[config.mk]
export PLATFORM = ihp-sg13g2
export DESIGN_NAME = fifo_reader_flat
export DESIGN_NICKNAME = d
export VERILOG_FILES = /design/src/rtl/fifo_pkg.sv /design/src/rtl/fifo_reader_if.sv /design/src/rtl/fifo_reader.sv /design/src/flat_wrapper.sv
export SDC_FILE = /design/constraint.sdc
export NUM_CORES = 1
export LEC_CHECK = 0
export BUFFER_PORTS_ARGS = -buffer_cell sg13g2_buf_2
export CORE_MARGIN = 20
export CORE_UTILIZATION = 40
export DETAILED_ROUTE_END_ITERATION = 6
export PLACE_DENSITY = 0.72
export SLEW_MARGIN = 20
export SYNTH_ARGS = -nofsm -noshare
export SYNTH_HDL_FRONTEND = slang
export SYNTH_SLANG_ARGS = --single-unit
[constraint.sdc]
create_clock -name rd_clk_i -period 1.3 [get_ports rd_clk_i]
set_input_delay 0.13 -clock rd_clk_i [delete_from_list [all_inputs] [get_ports rd_clk_i]]
set_output_delay 0.13 -clock rd_clk_i [all_outputs]
set_load 0.05 [all_outputs]
[src/rtl/fifo_pkg.sv]
// Shared types and constants for the FIFO burst reader.
package fifo_pkg;

  localparam int unsigned COUNT_W = 8;

  typedef enum logic [2:0] {
    IDLE = 3'd0,
    REQ  = 3'd1,
    CAPT = 3'd2,
    SEND = 3'd3,
    DONE = 3'd4
  } state_t;

endpackage

[src/rtl/fifo_reader_if.sv]
// Bundle of FIFO-side, stream-side and status signals of fifo_reader.
interface fifo_reader_if #(
  parameter int unsigned WIDTH = 8
);

  logic                         start_i;
  logic                         fifo_empty_i;
  logic [WIDTH-1:0]             fifo_rdata_i;
  logic                         fifo_error_i;
  logic                         fifo_rd_en_o;
  logic                         m_valid_o;
  logic [WIDTH-1:0]             m_data_o;
  logic                         m_ready_i;
  logic                         busy_o;
  logic                         done_o;
  logic                         err_o;
  logic [fifo_pkg::COUNT_W-1:0] count_o;

  // Reader side
  modport master (
    input  start_i, fifo_empty_i, fifo_rdata_i, fifo_error_i, m_ready_i,
    output fifo_rd_en_o, m_valid_o, m_data_o, busy_o, done_o, err_o, count_o
  );

  // Environment side (FIFO, requester, downstream sink)
  modport slave (
    output start_i, fifo_empty_i, fifo_rdata_i, fifo_error_i, m_ready_i,
    input  fifo_rd_en_o, m_valid_o, m_data_o, busy_o, done_o, err_o, count_o
  );

endinterface

[src/rtl/fifo_reader.sv]
// Reads BURST_LEN words from a FIFO per start command and forwards them on a valid/ready stream.
// Optional macro FIFO_READER_TIMEOUT_EN aborts a burst after TIMEOUT consecutive empty cycles.
module fifo_reader
  import fifo_pkg::*;
#(
  parameter int unsigned WIDTH     = 8,
  parameter int unsigned BURST_LEN = 4,
  parameter int unsigned TIMEOUT   = 64
) (
  input logic           rd_clk_i,
  input logic           rst_i,
  fifo_reader_if.master bus
);

  localparam logic [COUNT_W-1:0] LAST_COUNT = COUNT_W'(BURST_LEN);

  if (BURST_LEN < 1 || BURST_LEN > 255 || TIMEOUT < 1 || TIMEOUT > 255) begin : g_bad_param
    $error("fifo_reader: BURST_LEN and TIMEOUT must be within 1..255");
  end

  state_t               state, next_state;
  logic                 valid_q, valid_d;
  logic [WIDTH-1:0]     data_q, data_d;
  logic [COUNT_W-1:0]   count_q, count_d;
  logic                 err_q, err_d;
  logic                 busy_q, busy_d;
  logic                 done_q, done_d;
  logic                 handshake;
  logic                 timeout_hit;

  assign handshake = (state == SEND) && bus.m_ready_i;

`ifdef FIFO_READER_TIMEOUT_EN
  localparam logic [COUNT_W-1:0] TMO_LAST = COUNT_W'(TIMEOUT - 1);

  logic [COUNT_W-1:0] tmo_cnt;

  // Consecutive empty cycles spent waiting in REQ
  always_ff @(posedge rd_clk_i or posedge rst_i) begin
    if (rst_i) begin
      tmo_cnt <= '0;
    end else if (state == REQ && bus.fifo_empty_i) begin
      tmo_cnt <= tmo_cnt + COUNT_W'(1);
    end else begin
      tmo_cnt <= '0;
    end
  end

  assign timeout_hit = (state == REQ) && bus.fifo_empty_i && (tmo_cnt == TMO_LAST);
`else
  assign timeout_hit = 1'b0;
`endif

  // State register
  always_ff @(posedge rd_clk_i or posedge rst_i) begin
    if (rst_i) begin
      state <= IDLE;
    end else begin
      state <= next_state;
    end
  end

  // Next-state logic
  always_comb begin
    next_state = state;
    unique case (state)
      IDLE: if (bus.start_i) next_state = REQ;
      REQ: begin
        if (!bus.fifo_empty_i) begin
          next_state = CAPT;
        end else if (timeout_hit) begin
          next_state = DONE;
        end
      end
      CAPT: next_state = SEND;
      SEND: begin
        if (bus.m_ready_i) begin
          next_state = ((count_q + COUNT_W'(1)) == LAST_COUNT) ? DONE : REQ;
        end
      end
      DONE:    next_state = IDLE;
      default: next_state = IDLE;
    endcase
  end

  // Next values of the registered outputs
  always_comb begin
    valid_d = valid_q;
    data_d  = data_q;
    count_d = count_q;
    err_d   = err_q;
    busy_d  = (next_state != IDLE);
    done_d  = (next_state == DONE);
    if (state == IDLE && bus.start_i) begin
      count_d = '0;
      err_d   = 1'b0;
    end
    if (state == CAPT) begin
      valid_d = 1'b1;
      data_d  = bus.fifo_rdata_i;
      if (bus.fifo_error_i) err_d = 1'b1;
    end
    if (handshake) begin
      valid_d = 1'b0;
      count_d = count_q + COUNT_W'(1);
    end
    if (timeout_hit) err_d = 1'b1;
  end

  always_ff @(posedge rd_clk_i or posedge rst_i) begin
    if (rst_i) begin
      valid_q <= 1'b0;
      data_q  <= '0;
      count_q <= '0;
      err_q   <= 1'b0;
      busy_q  <= 1'b0;
      done_q  <= 1'b0;
    end else begin
      valid_q <= valid_d;
      data_q  <= data_d;
      count_q <= count_d;
      err_q   <= err_d;
      busy_q  <= busy_d;
      done_q  <= done_d;
    end
  end

  // Read strobe must coincide with the REQ cycle, so it is decoded from state rather than registered
  assign bus.fifo_rd_en_o = (state == REQ) && !bus.fifo_empty_i;
  assign bus.m_valid_o    = valid_q;
  assign bus.m_data_o     = data_q;
  assign bus.count_o      = count_q;
  assign bus.err_o        = err_q;
  assign bus.busy_o       = busy_q;
  assign bus.done_o       = done_q;

endmodule

[src/flat_wrapper.sv]
// flat-port wrapper written by rule: the top's interface ports become plain ports
module fifo_reader_flat import fifo_pkg::*;
#(
  parameter int unsigned WIDTH     = 8,
  parameter int unsigned BURST_LEN = 4,
  parameter int unsigned TIMEOUT   = 64
)
  (rd_clk_i, rst_i, bus_start_i, bus_fifo_empty_i, bus_fifo_rdata_i, bus_fifo_error_i, bus_m_ready_i, bus_fifo_rd_en_o, bus_m_valid_o, bus_m_data_o, bus_busy_o, bus_done_o, bus_err_o, bus_count_o);
  fifo_reader_if #(.WIDTH(WIDTH)) bus_i ();
  input logic rd_clk_i;
  input logic rst_i;
  input wire logic [$bits(bus_i.start_i)-1:0] bus_start_i;
  input wire logic [$bits(bus_i.fifo_empty_i)-1:0] bus_fifo_empty_i;
  input wire logic [$bits(bus_i.fifo_rdata_i)-1:0] bus_fifo_rdata_i;
  input wire logic [$bits(bus_i.fifo_error_i)-1:0] bus_fifo_error_i;
  input wire logic [$bits(bus_i.m_ready_i)-1:0] bus_m_ready_i;
  output wire logic [$bits(bus_i.fifo_rd_en_o)-1:0] bus_fifo_rd_en_o;
  output wire logic [$bits(bus_i.m_valid_o)-1:0] bus_m_valid_o;
  output wire logic [$bits(bus_i.m_data_o)-1:0] bus_m_data_o;
  output wire logic [$bits(bus_i.busy_o)-1:0] bus_busy_o;
  output wire logic [$bits(bus_i.done_o)-1:0] bus_done_o;
  output wire logic [$bits(bus_i.err_o)-1:0] bus_err_o;
  output wire logic [$bits(bus_i.count_o)-1:0] bus_count_o;
  assign bus_i.start_i = bus_start_i;
  assign bus_i.fifo_empty_i = bus_fifo_empty_i;
  assign bus_i.fifo_rdata_i = bus_fifo_rdata_i;
  assign bus_i.fifo_error_i = bus_fifo_error_i;
  assign bus_i.m_ready_i = bus_m_ready_i;
  assign bus_fifo_rd_en_o = bus_i.fifo_rd_en_o;
  assign bus_m_valid_o = bus_i.m_valid_o;
  assign bus_m_data_o = bus_i.m_data_o;
  assign bus_busy_o = bus_i.busy_o;
  assign bus_done_o = bus_i.done_o;
  assign bus_err_o = bus_i.err_o;
  assign bus_count_o = bus_i.count_o;
  fifo_reader #(.WIDTH(WIDTH), .BURST_LEN(BURST_LEN), .TIMEOUT(TIMEOUT)) u_core (.rd_clk_i(rd_clk_i), .rst_i(rst_i), .bus(bus_i));
endmodule
Yosys cells after proc, flatten, opt, wreduce, memory -nomap -nowiden
Cells that the tools add are included.
Storage, ports and cells
  register bits: 23
  input bits: 14
  output and inout port bits: 21
  word-level logic and storage cells: 33
Cells by class
  add/subtract/negate cells: 1
  eq/ne operators: 5
  muxes and demuxes: 12
  reduce and logical (&&, ||, !) cells: 8
Operator list (count)
  8-bit two-way mux: 2
  3-bit two-way mux: 4
  3-bit one-hot mux with 4 select lines: 1
  8-bit by 1-bit adder with 8-bit output, second input constant: 1
  8-bit by 3-bit equality test with 1-bit output, second input constant: 1
  3-bit by 2-bit equality test with 1-bit output, second input constant: 2
  1-bit two-way mux: 5
  2-bit nonzero test: 2
  3-bit by 1-bit equality test with 1-bit output, second input constant: 1
  3-bit equality test, second input constant: 1
  1-bit logical AND: 3
  3-bit logical NOT: 1
  3-bit nonzero test: 1
  1-bit logical NOT: 1

Logic depth before layout (Yosys ltp)
Gate-level depths: netlist of run 1.
  depth in word-level cells: 6
  depth in mapped cells: 5
  mapped depth without buffers: 4

Least setup slack after synthesis of run 1
Ideal clock, no wire load.
  path kind: flip-flop to flip-flop
  from: reg u_core.bus.done_o (netlist name)
  to: reg u_core.count_q[3] (netlist: u_core.bus.count_o[3])
  library setup time: 0.118 ns
  arrival: 0.956 ns
  slack: 0.226 ns
  cell stages (with the launch flop): 6
  path buffers: 1
  period minus slack after synthesis: 1.074 ns
  path through: dfrbpq_1 > buf_16 > nand2b_2 > nor2_2 > nand3_1 > mux2_1
RTL lines
  end signal: assignment: line fifo_reader.sv:121  | count_q <= count_d;
  end: declaration: line fifo_reader.sv:24  | logic [COUNT_W-1:0] count_q, count_d;

Final worst setup path of run 1
  from: reg u_core.state[0]
  to: out bus_fifo_rd_en_o
On the way
  longest elaborated chain between the ends: 2
Ends and longest elaborated chain
  start: declaration: line fifo_reader.sv:21  | state_t state, next_state;
  start signal: assignment: line fifo_reader.sv:59  | state <= next_state;
  3-bit by 1-bit equality test with 1-bit output: line fifo_reader.sv:129  | assign bus.fifo_rd_en_o = (state == REQ) && !bus.fifo_empty_i;
  1-bit logical AND: line fifo_reader.sv:129
  end: declaration: line flat_wrapper.sv:17  | output wire logic [$bits(bus_i.fifo_rd_en_o)-1:0] bus_fifo_rd_en_o;
No other way between the ends.

==> run metrics, run 1 <==
largest net degree at the start of global routing 9; Pre-antenna DRT Iters 4; Final period util 91.9%; Final Util 52.0%; Synth Register Bits 22; setup slack after layout 0.106 ns; internal power 1.80 mW; Leak 144 nW; Metal2 wire length 1920 um; critical path's largest stage delay between 0.2 and 0.25 ns; Seq pwr share 50.3%; CP Launch Type flop; CP max stage cell nor2b_1; initial DRC count 50; PortBufs 34; combinational power share 39.0%; most area-consuming cells after synthesis dfrbpq_1 55%, mux2_1 10%, nand3_1 4.6%; final instance area 2320 um^2; Die Wd roughly 110 um; clock sinks 22; Post CTS Setup Buffer Count 0; CP cell instances buf_1, nor2b_1, and2_1, buf_2; Critical Path Sink Type output pin; Sw Ratio around 36%; max-fanout violation count 0; via count 895; Post-Syn Instances around 100; pre-CTS setup slack 0.302 ns; main flop type after synthesis dfrbpq_1; min cycle time layout 1.19 ns; Max-Cap Viols 0; vias per cell 6.05; Longest Clk Path Bufs 2; post-cts sizing count 0; worst rel slew slack about nine tenths; core box area 4470 um^2; Critical path buffers and inverters 2; proportion of layout cells with a drive suffix above 1 about 28%; Tightest Pin Transition 0.230 ns; initial antenna violation count 0; outcome finished, final reports clean; Cell Pwr Density roughly 1200 nW/um^2; Tapcells 0; antenna diode count 0; Hold WC Path Type in -> reg; vias in the first global route 959; crit-path leading delay family simple AND/OR/NAND/NOR gates; clock power share 10.7%; post-synthesis sequential area ratio approximately 55%; Layout Nets approximately 160; wire per inst about 26 um; Final ANT Viol Nets 0; DR WL Metal4 around 67 um; Residual DRC 0; FMAX 837 MHz; Syn Area/Cell around 19 um^2; critical path class reg -> out; Sw Pwr about 1 mW; Slew Viols, Final 0; crit path DAT around 1.1 ns; Hold Violations, Final 0; Syn Std Cell Area 1970 um^2; Metal3 routed WL approximately 1900 um; placed cell area 2240 um^2; RSZ-0062 raised after global routing false; Die Area 12100 um^2; Final Skew between 0.0015 and 0.002 ns; Yosys top cell area share 54.8%; Fin Setup TNS 0 ns; cts hold-fix bufs 0; Worst-path clk slew 0.04 ns; Syn Nets 118; CTS Buf Count 5; Area Growth Syn to Fin 18.2%; GRT Overall Usage approximately 4.6%; CP required about 1.2 ns; FP Rows 17; Ys Warns 1; Root Driver buf_4; DP HPWL 3120 um; maximum vdd drop roughly 0.007 V; synth cell count leaders 22 x dfrbpq_1, 11 x mux2_1, 10 x nand3_1; worst-skew pair later-pin latency ~0.19 ns; H-tree depth 2; most numerous cell in the Yosys netlist dfrbpq_1; remaining global-route overflow 0; Final Power 2.81 mW; # setup viols final 0; WL final slightly below 4000 um; first-pass GRT wire length ~6000 um; starting density of the core 44.0%; die height 110 um; CTS tree built; RePlAce Congestion ~0.55; crit path max fanout 8; IO Pins 35; r2r setup slk 0.26 ns; largest area contributor in the netlist dfrbpq_1; post-synth cell types 26
-- area by class of cell --
type | instances | area (um^2)
timing repair buffer | 41 | 359
clock inverter | 2 | 10.9
inverter | 6 | 32.7
sequential | 22 | 1080
multi-input combinational | 72 | 771
clock buffer | 5 | 72.6
fill | 265 | 2150
-- path summary, 6_finish.rpt --
path / start / to / cells past startpoint
max reg2reg: u_core.state[0] / u_core.bus.count_o[5] / 5
min in group asynchronous: rst_i / u_core.bus.m_data_o[7] / 2
max in group asynchronous: rst_i / u_core.bus.busy_o / 3
min: bus_fifo_error_i / u_core.bus.err_o / 3
max: u_core.state[0] / bus_fifo_rd_en_o / 4
min reg2reg: u_core.bus.err_o / u_core.bus.err_o / 2
-- placed cells by master, fill, tap and decap left out --
| cell type | Yosys | final |
|---|---|---|
| nand2_1 | 4 | 4 |
| nor3_1 | 5 | 5 |
| or2_1 | 1 | 1 |
| a21oi_1 | 7 | 7 |
| nand2_2 | 1 | 1 |
| nand4_1 | 2 | 2 |
| buf_2 | 1 | 34 |
| nor2_1 | 8 | 8 |
| nor4_1 | 1 | 1 |
| mux2_1 | 11 | 11 |
| and2_1 | 5 | 5 |
| nor2b_1 | 2 | 2 |
| nand2b_1 | 1 | 1 |
| inv_1 | 6 | 8 |
| dfrbpq_1 | 22 | 22 |
| buf_1 | 1 | 7 |
| nand3b_1 | 4 | 4 |
| buf_4 | 0 | 5 |
| o21ai_1 | 5 | 5 |
| a22oi_1 | 1 | 1 |
| and4_1 | 1 | 1 |
| a21o_1 | 1 | 1 |
| nand3_1 | 10 | 10 |
| nand2b_2 | 1 | 1 |
| nor2_2 | 1 | 1 |
-- routing by layer --
layer   vias to the layer above  GRT usage (%)  share of wire, %
Metal1                      468              -                 -
Metal2                      412           10.6                50
Metal3                       15           8.12                48
Metal4                        0              0               1.7
Metal5                        -              0                 0
-- kinds of logic (layout without fill, tap and decap cells) --
family	after synthesis	after routing	share of synthesized area, %
AO/OA/AOI/OAI	14	14	6.73
buffers and inverters	10	54	6.00
flip-flops	22	22	54.8
AND/OR/NAND/NOR	47	47	22.3
multiplexers	11	11	10.1
-- worst reg2reg max path, stage delays in order, from the launching register on --
cell	delay, ns
dfrbpq_1	0.19
buf_1	0.17
nor2b_1	0.24
nand3_1	0.13
mux2_1	0.14
o21ai_1	0.04
-- state kept, by name, summed over array words and instances, names as in the netlist --
name,count
u_core.bus.m_data_o,8
u_core.bus.done_o,1
u_core.bus.count_o,8
u_core.bus.busy_o,1
u_core.state,2
u_core.bus.err_o,1
u_core.bus.m_valid_o,1
-- through the flow --
stage / cells / hold slack [ns]
2_1_floorplan: 104 / 0.241
3_5_place_dp: 141 / 0.282
5_1_grt: 148 / 0.114
4_1_cts: 148 / 0.108
3_3_place_gp: 141 / 0.276
6_report: 148 / 0.114
-- power by group through the flow --
stage,clock [mW],combinational [mW],sequential [mW]
2_1_floorplan,0,0.444,1.79
3_3_place_gp,0,1.09,1.41
3_5_place_dp,0,1.10,1.43
4_1_cts,0.308,1.11,1.41
5_1_grt,0.333,1.17,1.44
6_report,0.300,1.10,1.41
(Power assumes the default switching activity.)
==> run 2, diff against run 1 <==
--- a/config.mk
+++ b/config.mk
@@ -6,11 +6,14 @@
 export NUM_CORES = 1
 export LEC_CHECK = 0
 export BUFFER_PORTS_ARGS = -buffer_cell sg13g2_buf_2
+export CELL_PAD_IN_SITES_DETAIL_PLACEMENT = 1
+export CELL_PAD_IN_SITES_GLOBAL_PLACEMENT = 2
 export CORE_MARGIN = 20
-export CORE_UTILIZATION = 40
+export CORE_UTILIZATION = 34
 export DETAILED_ROUTE_END_ITERATION = 6
-export PLACE_DENSITY = 0.72
-export SLEW_MARGIN = 20
+export PLACE_DENSITY = 0.87
+export REMOVE_ABC_BUFFERS = 1
+export SLEW_MARGIN = 10
 export SYNTH_ARGS = -nofsm -noshare
 export SYNTH_HDL_FRONTEND = slang
 export SYNTH_SLANG_ARGS = --single-unit
==> run 2 against run 1 <==
Power grew 0.17%. Sequential share of layout area is essentially flat. Via count shrank 4.1%. Cell count is the same. Maximum frequency grew 3.5%. Sequential cell count is the same. Wire length grew 3.9%. Clock skew grew 0.0034 ns. Sequential power is essentially flat.
==> run metrics, run 2 (synthesis gave the netlist of run 1 again) <==
proportion of layout cells with a drive suffix above 1 29.1%; CP max stage cell nor2b_1; Final Power around 2.8 mW; Area Growth Syn to Fin 18.3%; CP Launch Type flop; Final Skew 0.00493 ns; initial DRC count 42; r2r setup slk 0.29 ns; Metal3 routed WL ~2100 um; fin cells roughly 150; Hold Violations, Final 0; Tapcells 0; CTS Buf Count 5; min cycle time layout 1.15 ns; worst-skew pair later-pin latency 0.19 ns; worst setup path end bus_fifo_rd_en_o; vias in the first global route 961; Root Driver buf_4; wire per inst approximately 27 um; core box area approximately 5400 um^2; setup slack after layout 0.146 ns; final instance area 2330 um^2; R2R depth 6; Residual DRC 0; Critical R2R Launch u_core.state[0]; vias per cell 5.80; commonest non-fill, non-tap cell in the layout buf_2; Fin Setup TNS 0 ns; Max-Cap Viols 0; Layout Nets 162; Pre-antenna DRT Iters 4; Cells after DPL 141; pre-CTS setup slack 0.283 ns; placed cell area 2240 um^2; post-cts sizing count 0; max-fanout violation count 0; Post CTS Setup Buffer Count 0; CP cell instances buf_1, nor2b_1, and2_1, buf_2; Slew Viols, Final 0; antenna diode count 0; Final Util 42.7%; critical path class reg -> out; CP required around 1.2 ns; GRT Overall Usage 4.25%; Die Area 13500 um^2; Hold WC Path Type in -> reg; Cell Pwr Density 1210 nW/um^2; FMAX around 870 MHz; die height 116 um; FP Rows 19; worst rel slew slack between 90% and 100%; clock sinks 22; Metal2 wire length 1870 um; IO Pins 35; # setup viols final 0; remaining global-route overflow 0; fillers about 380; crit path DAT 1.02 ns; maximum vdd drop 0.00581 V; largest net degree at the start of global routing 9; Die Wd 116 um; H-tree depth 2; Worst-path clk slew 0.05 ns; RePlAce Congestion 0.571; DP HPWL 3240 um; cts hold-fix bufs 0; CTS tree built; critical path's largest stage delay 0.22 ns; Leak 194 nW; outcome finished, final reports clean; WL final 4010 um; RSZ-0062 raised after global routing false; Longest Clk Path Bufs 2; initial antenna violation count 0; via count 858; crit path max fanout 8; Tightest Pin Transition 0.245 ns; PortBufs 34; Final ANT Viol Nets 0; Critical Path Sink Type output pin; Final period util 88.8%; most frequent cells in the layout 35 x buf_2, 22 x dfrbpq_1, 11 x mux2_1; reg-to-reg critical path endpoint u_core.bus.count_o[7]; first-pass GRT wire length 6210 um; starting density of the core between 30% and 40%; crit path launch u_core.state[0]; DR WL Metal4 between 20 and 25 um; Min Hold Slack 0.116 ns
run 2: area by class of cell:
| class | count | area (um^2) | area share (%) |
|---|---|---|---|
| inverters | 6 | 32.7 | 1.40 |
| clock buffers | 5 | 72.6 | 3.12 |
| clock inverters | 2 | 10.9 | 0.468 |
| flip-flops and latches | 22 | 1080 | 46.3 |
| multi-input cells | 72 | 771 | 33.2 |
| repair buffers | 41 | 361 | 15.5 |
run 2: worst min path at each step:
| stage | from | endpoint | slack, ns | depth (start not counted) |
|---|---|---|---|---|
| 2_1_floorplan | bus_fifo_error_i | u_core.bus.err_o | 0.24 | 2 |
| 3_3_place_gp | u_core.bus.err_o | u_core.bus.err_o | 0.27 | 2 |
| 3_5_place_dp | u_core.bus.err_o | u_core.bus.err_o | 0.28 | 2 |
| 4_1_cts | bus_fifo_error_i | u_core.bus.err_o | 0.11 | 3 |
| 5_1_grt | bus_fifo_error_i | u_core.bus.err_o | 0.11 | 3 |
| 6_report | bus_fifo_error_i | u_core.bus.err_o | 0.12 | 3 |
run 2: layer usage:
| metal | track usage (%) | share of wire, % | vias up |
|---|---|---|---|
| Metal1 | - | - | 465 |
| Metal2 | 9.39 | 47 | 389 |
| Metal3 | 7.76 | 53 | 4 |
| Metal4 | 0 | 0.55 | 0 |
| Metal5 | 0 | 0 | - |
run 2: worst max-delay path, delay by kind of cell, from the launching register on:
| kind | cells | cell delay [ns] |
|---|---|---|
| buffers and inverters | 2 | 0.30 |
| AND/OR/NAND/NOR | 2 | 0.34 |
| flip-flops | 1 | 0.19 |
run 2: report_power, final:
part / switching, mW / internal (mW)
Sequential: 0.125 / 1.28
Combinational: 0.725 / 0.377
Clock: 0.157 / 0.146
Total: 1.01 / 1.80
==> run 3, diff against run 2 <==
--- a/config.mk
+++ b/config.mk
@@ -5,13 +5,15 @@
 export SDC_FILE = /design/constraint.sdc
 export NUM_CORES = 1
 export LEC_CHECK = 0
+export ABC_AREA = 1
 export BUFFER_PORTS_ARGS = -buffer_cell sg13g2_buf_2
+export CAP_MARGIN = 20
 export CELL_PAD_IN_SITES_DETAIL_PLACEMENT = 1
 export CELL_PAD_IN_SITES_GLOBAL_PLACEMENT = 2
 export CORE_MARGIN = 20
-export CORE_UTILIZATION = 34
+export CORE_UTILIZATION = 32
 export DETAILED_ROUTE_END_ITERATION = 6
-export PLACE_DENSITY = 0.87
+export PLACE_DENSITY = 0.86
 export REMOVE_ABC_BUFFERS = 1
 export SLEW_MARGIN = 10
 export SYNTH_ARGS = -nofsm -noshare
==> run 3 against run 2 <==
First-iteration DRC count is 21% lower. Wire length shrank 4.2%. Clock power decreased by 2%. Cell count unchanged. Highest routed layer unchanged. Critical endpoint is now u_core.bus.busy_o. Sequential power is 4% higher. Maximum frequency is 2.1% higher.
==> run metrics, run 3 <==
outcome finished, final reports clean; die height 115 um; DP HPWL 3110 um; fillers 385; largest area contributor in the netlist dfrbpq_1; Post-Syn Instances 101; cts hold-fix bufs 0; crit path max fanout 6; # setup viols final 0; RePlAce Congestion 0.466; maximum vdd drop ~0.007 V; via count 842; Fin Setup TNS 0 ns; most numerous cell in the Yosys netlist dfrbpq_1; Hold WC Path Type in -> reg; FMAX 885 MHz; crit path launch u_core.bus.count_o[0]; Final ANT Viol Nets 0; worst setup path end u_core.bus.busy_o; Tightest Pin Transition between 0.2 and 0.25 ns; fin cells roughly 150; wire per inst 25.9 um; RSZ-0062 raised after global routing false; R2R depth 7; CP required around 1.4 ns; core box area 5340 um^2; FP Rows 19; Area Growth Syn to Fin 24.4%; most frequent cells in the layout 34 x buf_2, 22 x dfrbpq_1, 19 x inv_1; worst rel slew slack 90.6%; WL final 3840 um; critical path class reg -> reg; initial DRC count 33; Cell Pwr Density roughly 1300 nW/um^2; Metal2 wire length between 2000 and 2500 um; internal power 1.88 mW; Top Metal Used Metal4; initial antenna violation count 0; mux cell area share after synthesis under 10%; Critical R2R Launch u_core.bus.count_o[0]; Tapcells 0; Synth Register Bits 22; min cycle time layout roughly 1.1 ns; main flop type after synthesis dfrbpq_1; Compound-Gate Fraction of Synth Area 7.78%; Die Wd ~110 um; post-synthesis sequential area ratio 60.0%; Leak 189 nW; Ys Warns 1; antenna diode count 0; Cells after DPL 140; Yosys top cell area share 60.0%; reg-to-reg critical path endpoint u_core.bus.busy_o; Critical Path Sink Type flop; Root Driver buf_4; Max-Cap Viols 0; Final Power 2.99 mW; CTS Buf Count 5; Longest Clk Path Bufs 2; worst-skew pair later-pin latency 0.19 ns; combinational power share 40.7%; proportion of layout cells with a drive suffix above 1 31.1%; largest net degree at the start of global routing 9; DR WL Metal4 14 um; setup slack after layout 0.170 ns; Slew Viols, Final 0; post-synth cell types 18; crit path DAT roughly 1.2 ns; largest family of logic cells by synthesized area simple AND/OR/NAND/NOR gates; placed cell area 2140 um^2; H-tree depth 2; Final period util between 80% and 90%; Layout Nets 162; remaining global-route overflow 0; vias in the first global route 910; Final Skew 0.00701 ns; Min Hold Slack 0.125 ns; CP Launch Type flop; Sw Pwr ~1.1 mW; Residual DRC 0; final instance area 2240 um^2; synth cell count leaders 22 x dfrbpq_1, 17 x inv_1, 11 x nand2_1; first-pass GRT wire length 5980 um; r2r setup slk 0.17 ns; most area-consuming cells after synthesis dfrbpq_1 60%, mux2_1 8.1%, inv_1 5.2%; Final Util around two fifths; clock power share 10.0%; IO Pins 35; Syn Std Cell Area 1800 um^2; max-fanout violation count 0; Metal3 routed WL 1820 um; Pre-antenna DRT Iters 3; Seq pwr share 49.3%; fraction of the mapped netlist area in simple logic gates ~18%; Die Area 13200 um^2; clock sinks 22; CTS tree built; Worst-path clk slew 0.05 ns; starting density of the core 33.6%; Syn Area/Cell approximately 18 um^2; Hold Violations, Final 0; PortBufs 34; GRT Overall Usage 4.34%; commonest non-fill, non-tap cell in the layout buf_2; vias per cell ~5.7; post-synthesis xor/xnor area fraction 0%; pre-CTS setup slack 0.131 ns; Sw Ratio 37.2%
==> run 3: cell count changes after synthesis, sizes merged, moves of 3 or more <==
| cell | change |
|---|---|
| inv | +12 |
| nand2 | +8 |
| and2 | -5 |
| nand3b | -4 |
| buf | -3 |
| mux2 | -3 |
| nor3 | -3 |
==> run 3: final cells by class <==
cell class | count | area (um^2) | share of cell area, %
flip-flops and latches | 22 | 1080 | 48.2
multi-input cells | 60 | 615 | 27.5
repair buffers | 41 | 359 | 16.1
inverters | 18 | 99.8 | 4.46
clock buffers | 5 | 72.6 | 3.25
clock inverters | 2 | 10.9 | 0.487
==> run 3: kinds of logic (layout without fill, tap and decap cells) <==
family	Yosys count	in the layout
AND/OR/NAND/NOR	38	38
flip-flops	22	22
buffers and inverters	19	66
AO/OA/AOI/OAI	14	14
multiplexers	8	8
==> run 3: power by group through the flow <==
stage          logic [mW]  clock network (mW)  registers, mW
2_1_floorplan       0.417                   0           1.91
3_3_place_gp         1.21                   0           1.47
3_5_place_dp         1.23                   0           1.49
4_1_cts              1.24               0.305           1.48
5_1_grt              1.32               0.333           1.50
6_report             1.22               0.299           1.47
==> run 3: worst max-delay path: stages, from the launching register on <==
cell and delay (ns):
dfrbpq_1 0.24, nand3_1 0.13, nor3_2 0.15, nand3_1 0.13
nand2_1 0.07, nand3_1 0.13, a21oi_2 0.10, nand2_2 0.06
==> run 3: repair_timing <==
| item | CTS | global route |
|---|---|---|
| endpoints found under the setup margin | 0 | 3 |
| setup buffers | 0 | 1 |
| gates resized for setup | 0 | 1 |
==> run 3: metal layers <==
layer,vias up,global-route usage [%]
Metal1,442,-
Metal4,0,0
Metal2,392,10.7
Metal5,-,0
Metal3,8,7.10
==> run 3: how the worst min path moves through the flow <==
stage / startpoint / endpoint / slack (ns) / cells after the start
5_1_grt: bus_fifo_rdata_i[1] / u_core.bus.m_data_o[1] / 0.11 / 2
4_1_cts: bus_fifo_rdata_i[1] / u_core.bus.m_data_o[1] / 0.12 / 2
3_5_place_dp: u_core.bus.m_valid_o / u_core.bus.m_valid_o / 0.28 / 2
6_report: bus_fifo_error_i / u_core.bus.err_o / 0.12 / 3
3_3_place_gp: u_core.bus.m_valid_o / u_core.bus.m_valid_o / 0.28 / 2
2_1_floorplan: bus_fifo_error_i / u_core.bus.err_o / 0.24 / 2
